--- config.mk ---
export PLATFORM = ihp-sg13g2
export DESIGN_NAME = pipeline_ctrl
export DESIGN_NICKNAME = d
export VERILOG_FILES = /design/src/rtl/pipeline_ctrl_pkg.sv /design/src/rtl/pipeline_ctrl_hazard_detect.sv /design/src/rtl/pipeline_ctrl.sv
export SDC_FILE = /design/constraint.sdc
export NUM_CORES = 1
export LEC_CHECK = 0
export ABC_AREA = 1
export BUFFER_PORTS_ARGS = -buffer_cell sg13g2_buf_2
export CAP_MARGIN = 20
export CORE_UTILIZATION = 55
export CTS_BUF_LIST = sg13g2_buf_16
export CTS_CLUSTER_SIZE = 5
export DETAILED_ROUTE_END_ITERATION = 8
export GPL_TIMING_DRIVEN = 1
export PLACE_DENSITY = 0.93
export SYNTH_ARGS = -nofsm -noshare
export SYNTH_HDL_FRONTEND = slang
export SYNTH_SLANG_ARGS = --single-unit
--- constraint.sdc ---
create_clock -name CLK -period 3.51 [get_ports CLK]
set_input_delay 0.1755 -clock CLK [delete_from_list [all_inputs] [get_ports CLK]]
set_output_delay 0.1755 -clock CLK [all_outputs]
set_load 0.02 [all_outputs]
--- src/rtl/pipeline_ctrl_pkg.sv ---
// Shared types for the 5-stage pipeline controller: FSM state, per-latch
// enable/flush pair, and the stage-latch fields the hazard logic consumes.
package pipeline_ctrl_pkg;

    localparam int DRAIN_CYCLES_DEF = 3;
    localparam int CNT_W_DEF        = 32;
    localparam int REG_ADDR_W       = 5;

    typedef enum logic [1:0] {
        RUN    = 2'd0,
        DRAIN  = 2'd1,
        HALTED = 2'd2
    } ctrl_state_t;

    typedef struct packed {
        logic en;
        logic flush;
    } latch_ctrl_t;

    // A flush only lands when the latch is also enabled, so BUBBLE carries en=1.
    localparam latch_ctrl_t LATCH_ADVANCE = '{en: 1'b1, flush: 1'b0};
    localparam latch_ctrl_t LATCH_HOLD    = '{en: 1'b0, flush: 1'b0};
    localparam latch_ctrl_t LATCH_BUBBLE  = '{en: 1'b1, flush: 1'b1};
    localparam latch_ctrl_t LATCH_RESET   = '{en: 1'b0, flush: 1'b1};

    typedef struct packed {
        logic                  mem_ren;
        logic                  reg_wen;
        logic [REG_ADDR_W-1:0] reg_dest;
    } idex_hazard_t;

    typedef struct packed {
        logic [REG_ADDR_W-1:0] rs;
        logic [REG_ADDR_W-1:0] rt;
        logic                  uses_rt;
    } id_operands_t;

    typedef struct packed {
        logic mem_ren;
        logic mem_wen;
    } exmem_mem_t;

    function automatic int cnt_bits(input int n);
        return (n > 1) ? $clog2(n) : 1;
    endfunction

endpackage

--- src/rtl/pipeline_ctrl_hazard_detect.sv ---
// Load-use detector: a load in EX whose destination feeds an operand of the
// instruction in ID. Register 0 is hardwired, so it never creates a hazard.
module pipeline_ctrl_hazard_detect
    import pipeline_ctrl_pkg::*;
(
    input  idex_hazard_t ex_i,
    input  id_operands_t id_i,
    output logic         load_use_o
);

    logic dest_live;
    logic rs_match;
    logic rt_match;

    always_comb begin
        dest_live  = ex_i.mem_ren & ex_i.reg_wen & (ex_i.reg_dest != '0);
        rs_match   = (ex_i.reg_dest == id_i.rs);
        rt_match   = id_i.uses_rt & (ex_i.reg_dest == id_i.rt);
        load_use_o = dest_live & (rs_match | rt_match);
    end

endmodule

--- src/rtl/pipeline_ctrl.sv ---
// Pipeline hazard/sequencing controller: per-latch enables and flushes,
// halt-drain FSM and saturating stall-cycle counter.
module pipeline_ctrl
    import pipeline_ctrl_pkg::*;
#(
    parameter int DRAIN_CYCLES = DRAIN_CYCLES_DEF,
    parameter int CNT_W        = CNT_W_DEF
) (
    input  logic                  CLK,
    input  logic                  RST,
    input  logic                  ihit,
    input  logic                  dhit,
    input  logic                  mem_ren,
    input  logic                  mem_wen,
    input  logic                  ex_memren,
    input  logic                  ex_regwen,
    input  logic [REG_ADDR_W-1:0] ex_regdest,
    input  logic [REG_ADDR_W-1:0] id_rs,
    input  logic [REG_ADDR_W-1:0] id_rt,
    input  logic                  id_uses_rt,
    input  logic                  ex_br_taken,
    input  logic                  id_jump,
    input  logic                  id_halt,
    output logic                  pc_en,
    output logic                  ifid_en,
    output logic                  idex_en,
    output logic                  exmem_en,
    output logic                  memwb_en,
    output logic                  ifid_flush,
    output logic                  idex_flush,
    output logic                  exmem_flush,
    output logic                  memwb_flush,
    output logic                  halt,
    output logic [CNT_W-1:0]      stall_cnt,
    output ctrl_state_t           dbg_state_o
);

    localparam int DW = cnt_bits(DRAIN_CYCLES);
    localparam logic [DW-1:0] DRAIN_LAST = DW'(DRAIN_CYCLES - 1);

    ctrl_state_t      state_q, state_d;
    logic [DW-1:0]    drain_cnt_q, drain_cnt_d;
    logic             halt_q, halt_d;
    logic [CNT_W-1:0] stall_cnt_q, stall_cnt_d;

    logic         mem_busy;
    logic         load_use;
    logic         pc_en_c;
    latch_ctrl_t  ifid_c, idex_c, exmem_c, memwb_c;
    idex_hazard_t ex_hz;
    id_operands_t id_ops;
    exmem_mem_t   mem_acc;

    always_comb begin
        ex_hz    = '{mem_ren: ex_memren, reg_wen: ex_regwen, reg_dest: ex_regdest};
        id_ops   = '{rs: id_rs, rt: id_rt, uses_rt: id_uses_rt};
        mem_acc  = '{mem_ren: mem_ren, mem_wen: mem_wen};
        mem_busy = (mem_acc.mem_ren | mem_acc.mem_wen) & ~dhit;
    end

    pipeline_ctrl_hazard_detect u_hazard (
        .ex_i       (ex_hz),
        .id_i       (id_ops),
        .load_use_o (load_use)
    );

    always_ff @(posedge CLK) begin
        if (RST) begin
            state_q     <= RUN;
            drain_cnt_q <= '0;
            halt_q      <= 1'b0;
            stall_cnt_q <= '0;
        end else begin
            state_q     <= state_d;
            drain_cnt_q <= drain_cnt_d;
            halt_q      <= halt_d;
            stall_cnt_q <= stall_cnt_d;
        end
    end

    // Halt may only start draining when nothing of higher priority owns the cycle.
    always_comb begin
        state_d     = state_q;
        drain_cnt_d = drain_cnt_q;
        halt_d      = halt_q;
        case (state_q)
            RUN: begin
                if (!mem_busy && !ex_br_taken && !load_use && id_halt) begin
                    state_d     = DRAIN;
                    drain_cnt_d = '0;
                end
            end
            DRAIN: begin
                if (!mem_busy) begin
                    if (drain_cnt_q == DRAIN_LAST) begin
                        state_d = HALTED;
                        halt_d  = 1'b1;
                    end else begin
                        drain_cnt_d = drain_cnt_q + 1'b1;
                    end
                end
            end
            HALTED: begin
                halt_d = 1'b1;
            end
            default: begin
                state_d = RUN;
            end
        endcase
    end

    always_comb begin
        pc_en_c = 1'b1;
        ifid_c  = LATCH_ADVANCE;
        idex_c  = LATCH_ADVANCE;
        exmem_c = LATCH_ADVANCE;
        memwb_c = LATCH_ADVANCE;
        if (RST) begin
            pc_en_c = 1'b0;
            ifid_c  = LATCH_RESET;
            idex_c  = LATCH_RESET;
            exmem_c = LATCH_RESET;
            memwb_c = LATCH_RESET;
        end else begin
            case (state_q)
                RUN, DRAIN: begin
                    if (mem_busy) begin
                        // Freeze everything up to EX/MEM; WB gets a bubble.
                        pc_en_c = 1'b0;
                        ifid_c  = LATCH_HOLD;
                        idex_c  = LATCH_HOLD;
                        exmem_c = LATCH_HOLD;
                        memwb_c = LATCH_BUBBLE;
                    end else if (state_q == DRAIN) begin
                        pc_en_c = 1'b0;
                        ifid_c  = LATCH_BUBBLE;
                        idex_c  = LATCH_BUBBLE;
                    end else if (ex_br_taken) begin
                        ifid_c = LATCH_BUBBLE;
                        idex_c = LATCH_BUBBLE;
                    end else if (load_use) begin
                        pc_en_c = 1'b0;
                        ifid_c  = LATCH_HOLD;
                        idex_c  = LATCH_BUBBLE;
                    end else begin
                        if (id_jump) begin
                            ifid_c = LATCH_BUBBLE;
                        end else if (!ihit) begin
                            pc_en_c = 1'b0;
                            ifid_c  = LATCH_BUBBLE;
                        end
                        if (id_halt) begin
                            idex_c = LATCH_BUBBLE;
                        end
                    end
                end
                default: begin
                    pc_en_c = 1'b0;
                    ifid_c  = LATCH_HOLD;
                    idex_c  = LATCH_HOLD;
                    exmem_c = LATCH_HOLD;
                    memwb_c = LATCH_HOLD;
                end
            endcase
        end
    end

    always_comb begin
        stall_cnt_d = stall_cnt_q;
        if (state_q == RUN && !pc_en_c && stall_cnt_q != '1) begin
            stall_cnt_d = stall_cnt_q + 1'b1;
        end
    end

    assign pc_en       = pc_en_c;
    assign ifid_en     = ifid_c.en;
    assign idex_en     = idex_c.en;
    assign exmem_en    = exmem_c.en;
    assign memwb_en    = memwb_c.en;
    assign ifid_flush  = ifid_c.flush;
    assign idex_flush  = idex_c.flush;
    assign exmem_flush = exmem_c.flush;
    assign memwb_flush = memwb_c.flush;
    assign halt        = halt_q;
    assign stall_cnt   = stall_cnt_q;
    assign dbg_state_o = state_q;

endmodule

==> results_dict.tcl, run 1 <==
set metrics [dict create \
    die_height_um 123 \
    hold_viol 0 \
    globalRouteTotalUtil_pct 8.16 \
    nets 477 \
    syn-cell-area_sq_um 4260 \
    setup_viol 0 \
    cp-end-kind "register" \
    hold_buffers 0 \
    grt_busiest_layer "Metal2" \
    use_metal3_pct 11.4 \
    first_global_vias 2318 \
    core_region_area_sq_um 7260 \
    syn_to_final_growth_pct 30.4 \
    outcome "finished clean" \
    io_buffers 70 \
    cts_buffers 9 \
    synth_seq_cells 37 \
    finalPower_uw 1200 \
    drv_cap 0 \
    period_share_pct 68.8 \
    cts_tree "done" \
    drv_fanout 0 \
    critPathArrivalTime_ns 2.45 \
    initial_utilization_pct 58.6 \
    die-area_sq_um 15100 \
    ant_nets 0 \
    place_hpwl_um 7120 \
    wl_per_cell_um 19.8 \
    cp_slowest_cell "nand4_1" \
    crit_path_start_kind "register" \
    postSynthCellCount 330 \
    vias 2388 \
    stdcell_count 451 \
    grt_overflow 0 \
    clkTransAtPathRegs_ns 0.02 \
    cpPeakStageDelay_ns 0.29 \
    final_max_slew_viol_count 0 \
    use_metal2_pct 22.6 \
    hold_path_class "in2reg" \
    power_leakage_uw 0.142 \
    yosysSeqAreaShare_pct 42.5 \
    worst-r2r-cell-count 13 \
    vias_per_cell 5.29 \
    die_w_um 123 \
    dp_cells 439 \
    yosysTopAreaCell "dfrbpq_1" \
    antenna_found_initial 0 \
    yosys-top-cells-area "dfrbpq_1 (43%), nand2_1 (12%), inv_1 (6.5%), a21oi_1 (6.2%), nor2_1 (6.1%)" \
    clockRootBuffer "buf_16" \
    powerDensity_nw_per_um2 215 \
    io_pins 71 \
    fin_ws_ns 1.10 \
    grt_max_degree 9 \
    globalplace.congestion 0.535 \
    tns_ns 0 \
    drt_iter0_markers 149 \
    skew_ns 0.00553 \
    wl_um 8940 \
    drc 0 \
    globalRoutemetal4Util_pct 0 \
    rsz0062_at_grt "no" \
    synth_cell_types 27 \
    clkSinkCount 37 \
    post_route_cells_drive_above_1_share_pct 19.1 \
    cp_cell_sequence "nand3_1 > nor3_2 > nand4_1 > nor3_2 > nand4_1 > nor3_2 > nand4_1 > buf_1 > buf_1 > buf_1 > nand3_1 > nand2_1 > nor2b_1" \
    critical_path_class "reg2reg" \
    drt_pass1_iterations 5 \
    ys.flop_type "dfrbpq_1" \
    min_period_ns 2.41 \
    dp_slack_ns 1.22 \
    row_count 22 \
    synth_top_area_share_pct 42.5 \
    tightest_slew_ns 0.311 \
    path_max_fanout 8 \
    irDropWorstVdd_v 0.00405 \
    grt_pass1_wl_um 14200 \
    worstSkewPairLatency_ns 0.16 \
    fmax_mhz 414 \
    cts-resized-gates 0 \
    n_tap_cell 0 \
    syn-mean-instance-area_sq_um 12.9 \
    cts_setup_buffers 0 \
    htreeDepth 3 \
    cts_buffer_depth 2 \
    worstPathRequired_ns 3.54 \
    yosysWarnings 1 \
    max-slew-margin-rel_pct 87.6 \
    hold_depth 4 \
    num_antenna_cells 0 \
]
Yosys cell counts (3+ instances only):
library cell / n
inv_1: 51
xor2_1: 4
nand3b_1: 3
nand2_1: 69
nand3_1: 25
a21oi_1: 29
buf_1: 6
nand2_2: 4
dfrbpq_1: 37
nor2b_1: 12
xnor2_1: 8
nand4_1: 8
nor3_1: 15
o21ai_1: 5
nor2_1: 36
nor3_2: 3
through the flow:
step | cell area, sq um | utilization, % | hold WS, ns
6_report | 5550 | 76.4 | 0.254
2_1_floorplan | 4520 | - | 0.228
4_1_cts | 5550 | 76.4 | 0.249
3_3_place_gp | 5130 | 70.6 | 0.288
5_1_grt | 5550 | 76.4 | 0.271
3_5_place_dp | 5130 | 70.6 | 0.299
final timing paths:
| kind | from | to | slack, ns |
|---|---|---|---|
| max | stall_cnt[0] | stall_cnt[18] | 1.10 |
| min | dhit | dbg_state_o[0] | 0.25 |
| max reg2reg | stall_cnt[0] | stall_cnt[18] | 1.10 |
| min reg2reg | stall_cnt[27] | stall_cnt[27] | 0.30 |
final cells by class:
| cell class | instances | area (sq um) |
|---|---|---|
| Clock inverter | 3 | 16.3 |
| Sequential cell | 37 | 1810 |
| Multi-Input combinational cell | 230 | 2030 |
| Clock buffer | 9 | 408 |
| Timing Repair Buffer | 84 | 737 |
| Inverter | 51 | 278 |
| Fill cell | 331 | 1710 |
| Tie cell | 37 | 269 |
state kept, by name, summed over array words and instances (netlist names):
signal / count
stall_cnt: 32
drain_cnt_q: 2
dbg_state_o: 2
halt: 1
layer usage:
layer	vias to the layer above	part of all wire, %	wire, um
Metal1	1291	-	-
Metal3	81	40	3600
Metal2	1016	55	4940
Metal5	-	0	0
Metal4	0	4.5	401
cells in the final DEF, fill, tap and decap left out, types with 3 or more instances in the layout:
| master | synthesis | layout |
|---|---|---|
| nor3_2 | 3 | 3 |
| buf_2 | 1 | 70 |
| a21oi_1 | 29 | 29 |
| nand3_1 | 25 | 25 |
| inv_1 | 51 | 54 |
| xnor2_1 | 8 | 8 |
| nor2b_1 | 12 | 12 |
| nand2_2 | 4 | 4 |
| nor3_1 | 15 | 15 |
| nand3b_1 | 3 | 3 |
| xor2_1 | 4 | 4 |
| nand2_1 | 69 | 69 |
| nor2_1 | 36 | 36 |
| dfrbpq_1 | 37 | 37 |
| buf_1 | 6 | 14 |
| tiehi | 1 | 37 |
| buf_16 | 0 | 9 |
| o21ai_1 | 5 | 5 |
| nand4_1 | 8 | 8 |
power breakdown:
| part | switching, uW | internal, uW |
|---|---|---|
| Sequential | 4.86 | 583 |
| Clock | 144 | 374 |
| Combinational | 55.5 | 34.1 |
| Total | 204 | 991 |
critical path, delay by kind of cell (launching register included):
kind | cells | cell delay [ns]
AND/OR/NAND/NOR | 10 | 1.51
flip-flops | 1 | 0.23
buffers and inverters | 3 | 0.53
cells by family after synthesis:
kind of cell	synth area share (%)
xor gates and xnor gates	4.09
buffers and inverters	9.54
other	0.170
DFF	42.5
and+or+nand+nor	35.6
AOI/OAI and AO/OA	8.05
(Power assumes the default switching activity.)
==> run 2, diff against run 1 <==
CORE_UTILIZATION = 49   (was 55)
PLACE_DENSITY = 0.88   (was 0.93)
clock period = 2.1 ns   (was 3.51 ns; I/O delays follow)
==> results_dict.tcl, run 2 (same netlist as run 1, synthesis figures left out) <==
set metrics [dict create \
    outcome "finished clean" \
    switchingPower_uw 337 \
    syn_to_final_growth_pct 32.4 \
    setup_viol 0 \
    critPathArrivalTime_ns 2.00 \
    clkSinkCount 37 \
    first_global_vias 2350 \
    core_region_area_sq_um 8400 \
    drv_cap 0 \
    die-area_sq_um 16400 \
    sw_frac_of_total_pct 16.9 \
    power_leakage_uw 0.205 \
    fin_util_pct 67.1 \
    fmax_mhz 508 \
    cts_buffers 9 \
    grt_overflow 0 \
    vias_per_cell 5.33 \
    ant_nets 0 \
    tns_ns 0 \
    use_metal2_pct 22.3 \
    initial_utilization_pct 50.7 \
    globalplace.congestion 0.498 \
    grt_busiest_layer "Metal2" \
    grt_max_degree 9 \
    cts_tree "done" \
    path_max_fanout 7 \
    min_period_ns 1.97 \
    tightest_slew_ns 0.209 \
    max-slew-margin-rel_pct 91.7 \
    io_pins 71 \
    wl_um 9280 \
    post_route_cells_drive_above_1_share_pct 20.7 \
    stdcell_count 459 \
    drc 0 \
    use_metal3_pct 10.6 \
    hold_path_class "in2reg" \
    vias 2448 \
    largest_reg_flops 32 \
    die_w_um 128 \
    layout_commonest_cell "buf_2" \
    drt_pass1_iterations 4 \
    multi_input_area_sq_um 2040 \
    n_tap_cell 0 \
    place_hpwl_um 7280 \
    wl_per_cell_um 20.2 \
    dp_cells 440 \
    htreeDepth 3 \
    fillers 429 \
    finalPower_uw 2000 \
    clkTransAtPathRegs_ns 0.02 \
    cts_buffer_depth 2 \
    skew_ns 0.00707 \
    powerDensity_nw_per_um2 354 \
    cp-end-kind "register" \
    mostFrequentLayoutCells "buf_2 (75), nand2_1 (69), inv_1 (54)" \
    globalRouteTotalUtil_pct 7.85 \
    irDropWorstVdd_v 0.00611 \
    hold_viol 0 \
    globalRoutemetal4Util_pct 0 \
    worstSkewPairLatency_ns 0.16 \
    grt_pass1_wl_um 14400 \
    power_frac_comb_pct 7.6 \
    die_height_um 128 \
    drt_iter0_markers 137 \
    period_share_pct 93.7 \
    num_antenna_cells 0 \
    nets 485 \
    critical_path_class "reg2reg" \
    io_buffers 70 \
    final-seq-area_sq_um 1820 \
    row_count 24 \
    antenna_found_initial 0 \
    clkPwrFrac_pct 43.1 \
    final_max_slew_viol_count 0 \
    crit_path_start_kind "register" \
    worstPathRequired_ns 2.13 \
    intPower_uw 1660 \
    drv_fanout 0 \
    clockRootBuffer "buf_16" \
    p_seq_share_pct 49.3 \
]
-- run 2: final timing paths --
kind                 from        endpoint  slack, ns  cells after the start
min reg2reg          halt            halt       0.29                      2
max reg2reg  stall_cnt[1]   stall_cnt[10]       0.13                     13
max          stall_cnt[1]   stall_cnt[10]       0.13                     13
min                  dhit  dbg_state_o[0]       0.19                      4
-- run 2: critical path: stages (launching register included) --
cell      delay, ns
dfrbpq_2       0.20
nand3_1        0.16
nor3_2         0.13
nand4_1        0.18
nor3_2         0.14
nand4_1        0.21
nor3_2         0.17
nand4_1        0.17
buf_2          0.14
buf_4          0.10
nand2_1        0.06
nand2_1        0.07
nand2_1        0.06
nor2_1         0.05
-- run 2: final cells by class --
type                    instances  area share (%)
clock buffers                   9            7.24
clock inverters                 3           0.290
inverters                      51            4.92
multi-input cells             230            36.2
flip-flops and latches         37            32.2
tie cells                      37            4.76
repair buffers                 92            14.4
-- run 2: routing by layer --
metal / vias up / routed length, um
Metal3: 75 / 3480
Metal1: 1300 / -
Metal5: - / 0
Metal2: 1073 / 5490
Metal4: 0 / 320
-- run 2: through the flow --
| stage | area, sq um | hold WS [ns] | setup slack (ns) |
|---|---|---|---|
| after global routing | 5640 | 0.203 | -0.0137 |
| final | 5640 | 0.194 | 0.133 |
| after global placement | 5140 | 0.288 | 0.230 |
| after CTS | 5560 | 0.188 | 0.0308 |
| after floorplan | 4520 | 0.158 | 0.422 |
| after detailed placement | 5140 | 0.289 | 0.0944 |
-- run 2: power by group through the flow --
| stage | registers [uW] | logic (uW) | clock network, uW |
|---|---|---|---|
| 2_1_floorplan | 996 | 81.6 | 0 |
| 3_3_place_gp | 989 | 144 | 0 |
| 3_5_place_dp | 990 | 147 | 0 |
| 4_1_cts | 983 | 149 | 874 |
| 5_1_grt | 986 | 167 | 909 |
| 6_report | 984 | 151 | 861 |
-- run 2: what timing repair did --
| item | 4_1_cts | 5_1_grt |
|---|---|---|
| endpoints found under the hold margin | 0 | 0 |
| gates resized for setup | 0 | 10 |
| hold buffers | 0 | 0 |
| setup buffers | 0 | 7 |
| setup endpoints to repair | 0 | 31 |
==> run 3, diff against run 2 <==
CORE_ASPECT_RATIO = 1.1   (was unset)
==> results_dict.tcl, run 3 (same netlist as run 1, synthesis figures left out) <==
set metrics [dict create \
    outcome "finished clean" \
    wl_per_cell_um 20.5 \
    mostFrequentLayoutCells "buf_2 (72), nand2_1 (68), inv_1 (54)" \
    wl_um 9440 \
    hold_path_startpoint "dhit" \
    row_count 25 \
    io_buffers 70 \
    num_antenna_cells 0 \
    fillers 440 \
    crit_path_start_kind "register" \
    drc 0 \
    layout_commonest_cell "buf_2" \
    grt_overflow 0 \
    antenna_found_initial 0 \
    cts_buffers 9 \
    post_route_cells_drive_above_1_share_pct 20.8 \
    critical_path_class "reg2reg" \
    die-area_sq_um 16500 \
    worstSkewPairLatency_ns 0.16 \
    initial_utilization_pct 51.0 \
    largest_reg_flops 32 \
    globalplace.congestion 0.556 \
    hold_viol 0 \
    clkSinkCount 37 \
    min_period_ns 1.98 \
    final_max_slew_viol_count 0 \
    drv_fanout 0 \
    die_height_um 133 \
    grt_max_degree 9 \
    highest_layer "Metal5" \
    io_pins 71 \
    grt_pass1_wl_um 14700 \
    setup_viol 0 \
    die_w_um 124 \
    irDropWorstVdd_v 0.00319 \
    core_region_area_sq_um 8350 \
    vias 2429 \
    clockRootBuffer "buf_16" \
    powerDensity_nw_per_um2 352 \
    fin_util_pct 68.2 \
    wl_metal4_um 446 \
    period_share_pct 94.4 \
    metal2Wirelength_um 5430 \
    tightest_slew_ns 0.285 \
    fmax_mhz 504 \
    critPathLaunch "stall_cnt[0]" \
    path_max_fanout 8 \
    hold_path_class "in2reg" \
    worstPathRequired_ns 2.13 \
    tns_ns 0 \
    max-slew-margin-rel_pct 88.7 \
    cts_buffer_depth 2 \
    globalRouteTotalUtil_pct 7.89 \
    nets 487 \
    drv_cap 0 \
    first_global_vias 2434 \
    r2r-start "stall_cnt[0]" \
    dr_wl_metal3_um 3560 \
    vias_per_cell 5.27 \
    cp-end-kind "register" \
    drt_iter0_markers 139 \
    critPathArrivalTime_ns 2.02 \
    whs_ns 0.215 \
    n_tap_cell 0 \
    cts_tree "done" \
    ant_nets 0 \
    place_hpwl_um 7520 \
    drt_pass1_iterations 4 \
    htreeDepth 3 \
    syn_to_final_growth_pct 33.6 \
    skew_ns 0.00296 \
    clkTransAtPathRegs_ns 0.02 \
    power_leakage_uw 0.197 \
]
## run 3: timing repair
action                                  in CTS  in global routing
setup buffers                                0                  6
gates resized for setup                      0                 15
endpoints found under the setup margin       0                 29
hold buffers                                 0                  0
## run 3: final cells by class
cell class	instances	area, sq um	area share (%)
tie	37	269	4.72
timing repair buffer	94	860	15.1
sequential	37	1820	31.9
inverter	51	278	4.88
clock buffer	9	408	7.17
multi-input combinational	230	2040	35.9
clock inverter	3	16.3	0.287
## run 3: worst paths after layout
path / end / slack (ns) / depth (start not counted)
worst min register to register: stall_cnt[30] / 0.30 / 2
worst min-delay path: dbg_state_o[0] / 0.22 / 4
worst max register to register: stall_cnt[28] / 0.12 / 12
worst max-delay path: stall_cnt[28] / 0.12 / 12
## run 3: routing by layer
layer | track usage [%] | vias to the layer above
Metal4 | 0 | 2
Metal5 | 0 | -
Metal2 | 22.9 | 1052
Metal3 | 10.4 | 72
Metal1 | - | 1303
## run 3: worst max-delay path: stages, from the launching register on
cell and delay, ns:
dfrbpq_2 0.22, nand3_1 0.16, nor3_2 0.14, nand4_1 0.18, nor3_2 0.14, nand4_1 0.18
nor3_2 0.15, nand4_1 0.22, buf_4 0.16, buf_2 0.11, nand2_1 0.06, nand2_1 0.06
a21oi_1 0.08
## run 3: power breakdown
part           switching [uW]  internal (uW)  total [uW]
sequential               8.89            976         984
combinational            94.8           60.2         155
clock                     235            625         861
## run 3: metrics by stage
| stage | cells | area (sq um) | worst slack, ns | total power (uW) |
|---|---|---|---|---|
| after floorplan | 366 | 4520 | 0.422 | 1080 |
| after global placement | 443 | 5160 | 0.251 | 1130 |
| after detailed placement | 443 | 5160 | 0.117 | 1140 |
| after CTS | 455 | 5580 | 0.0492 | 2010 |
| after global routing | 461 | 5690 | -0.0202 | 2060 |
| final | 461 | 5690 | 0.117 | 2000 |
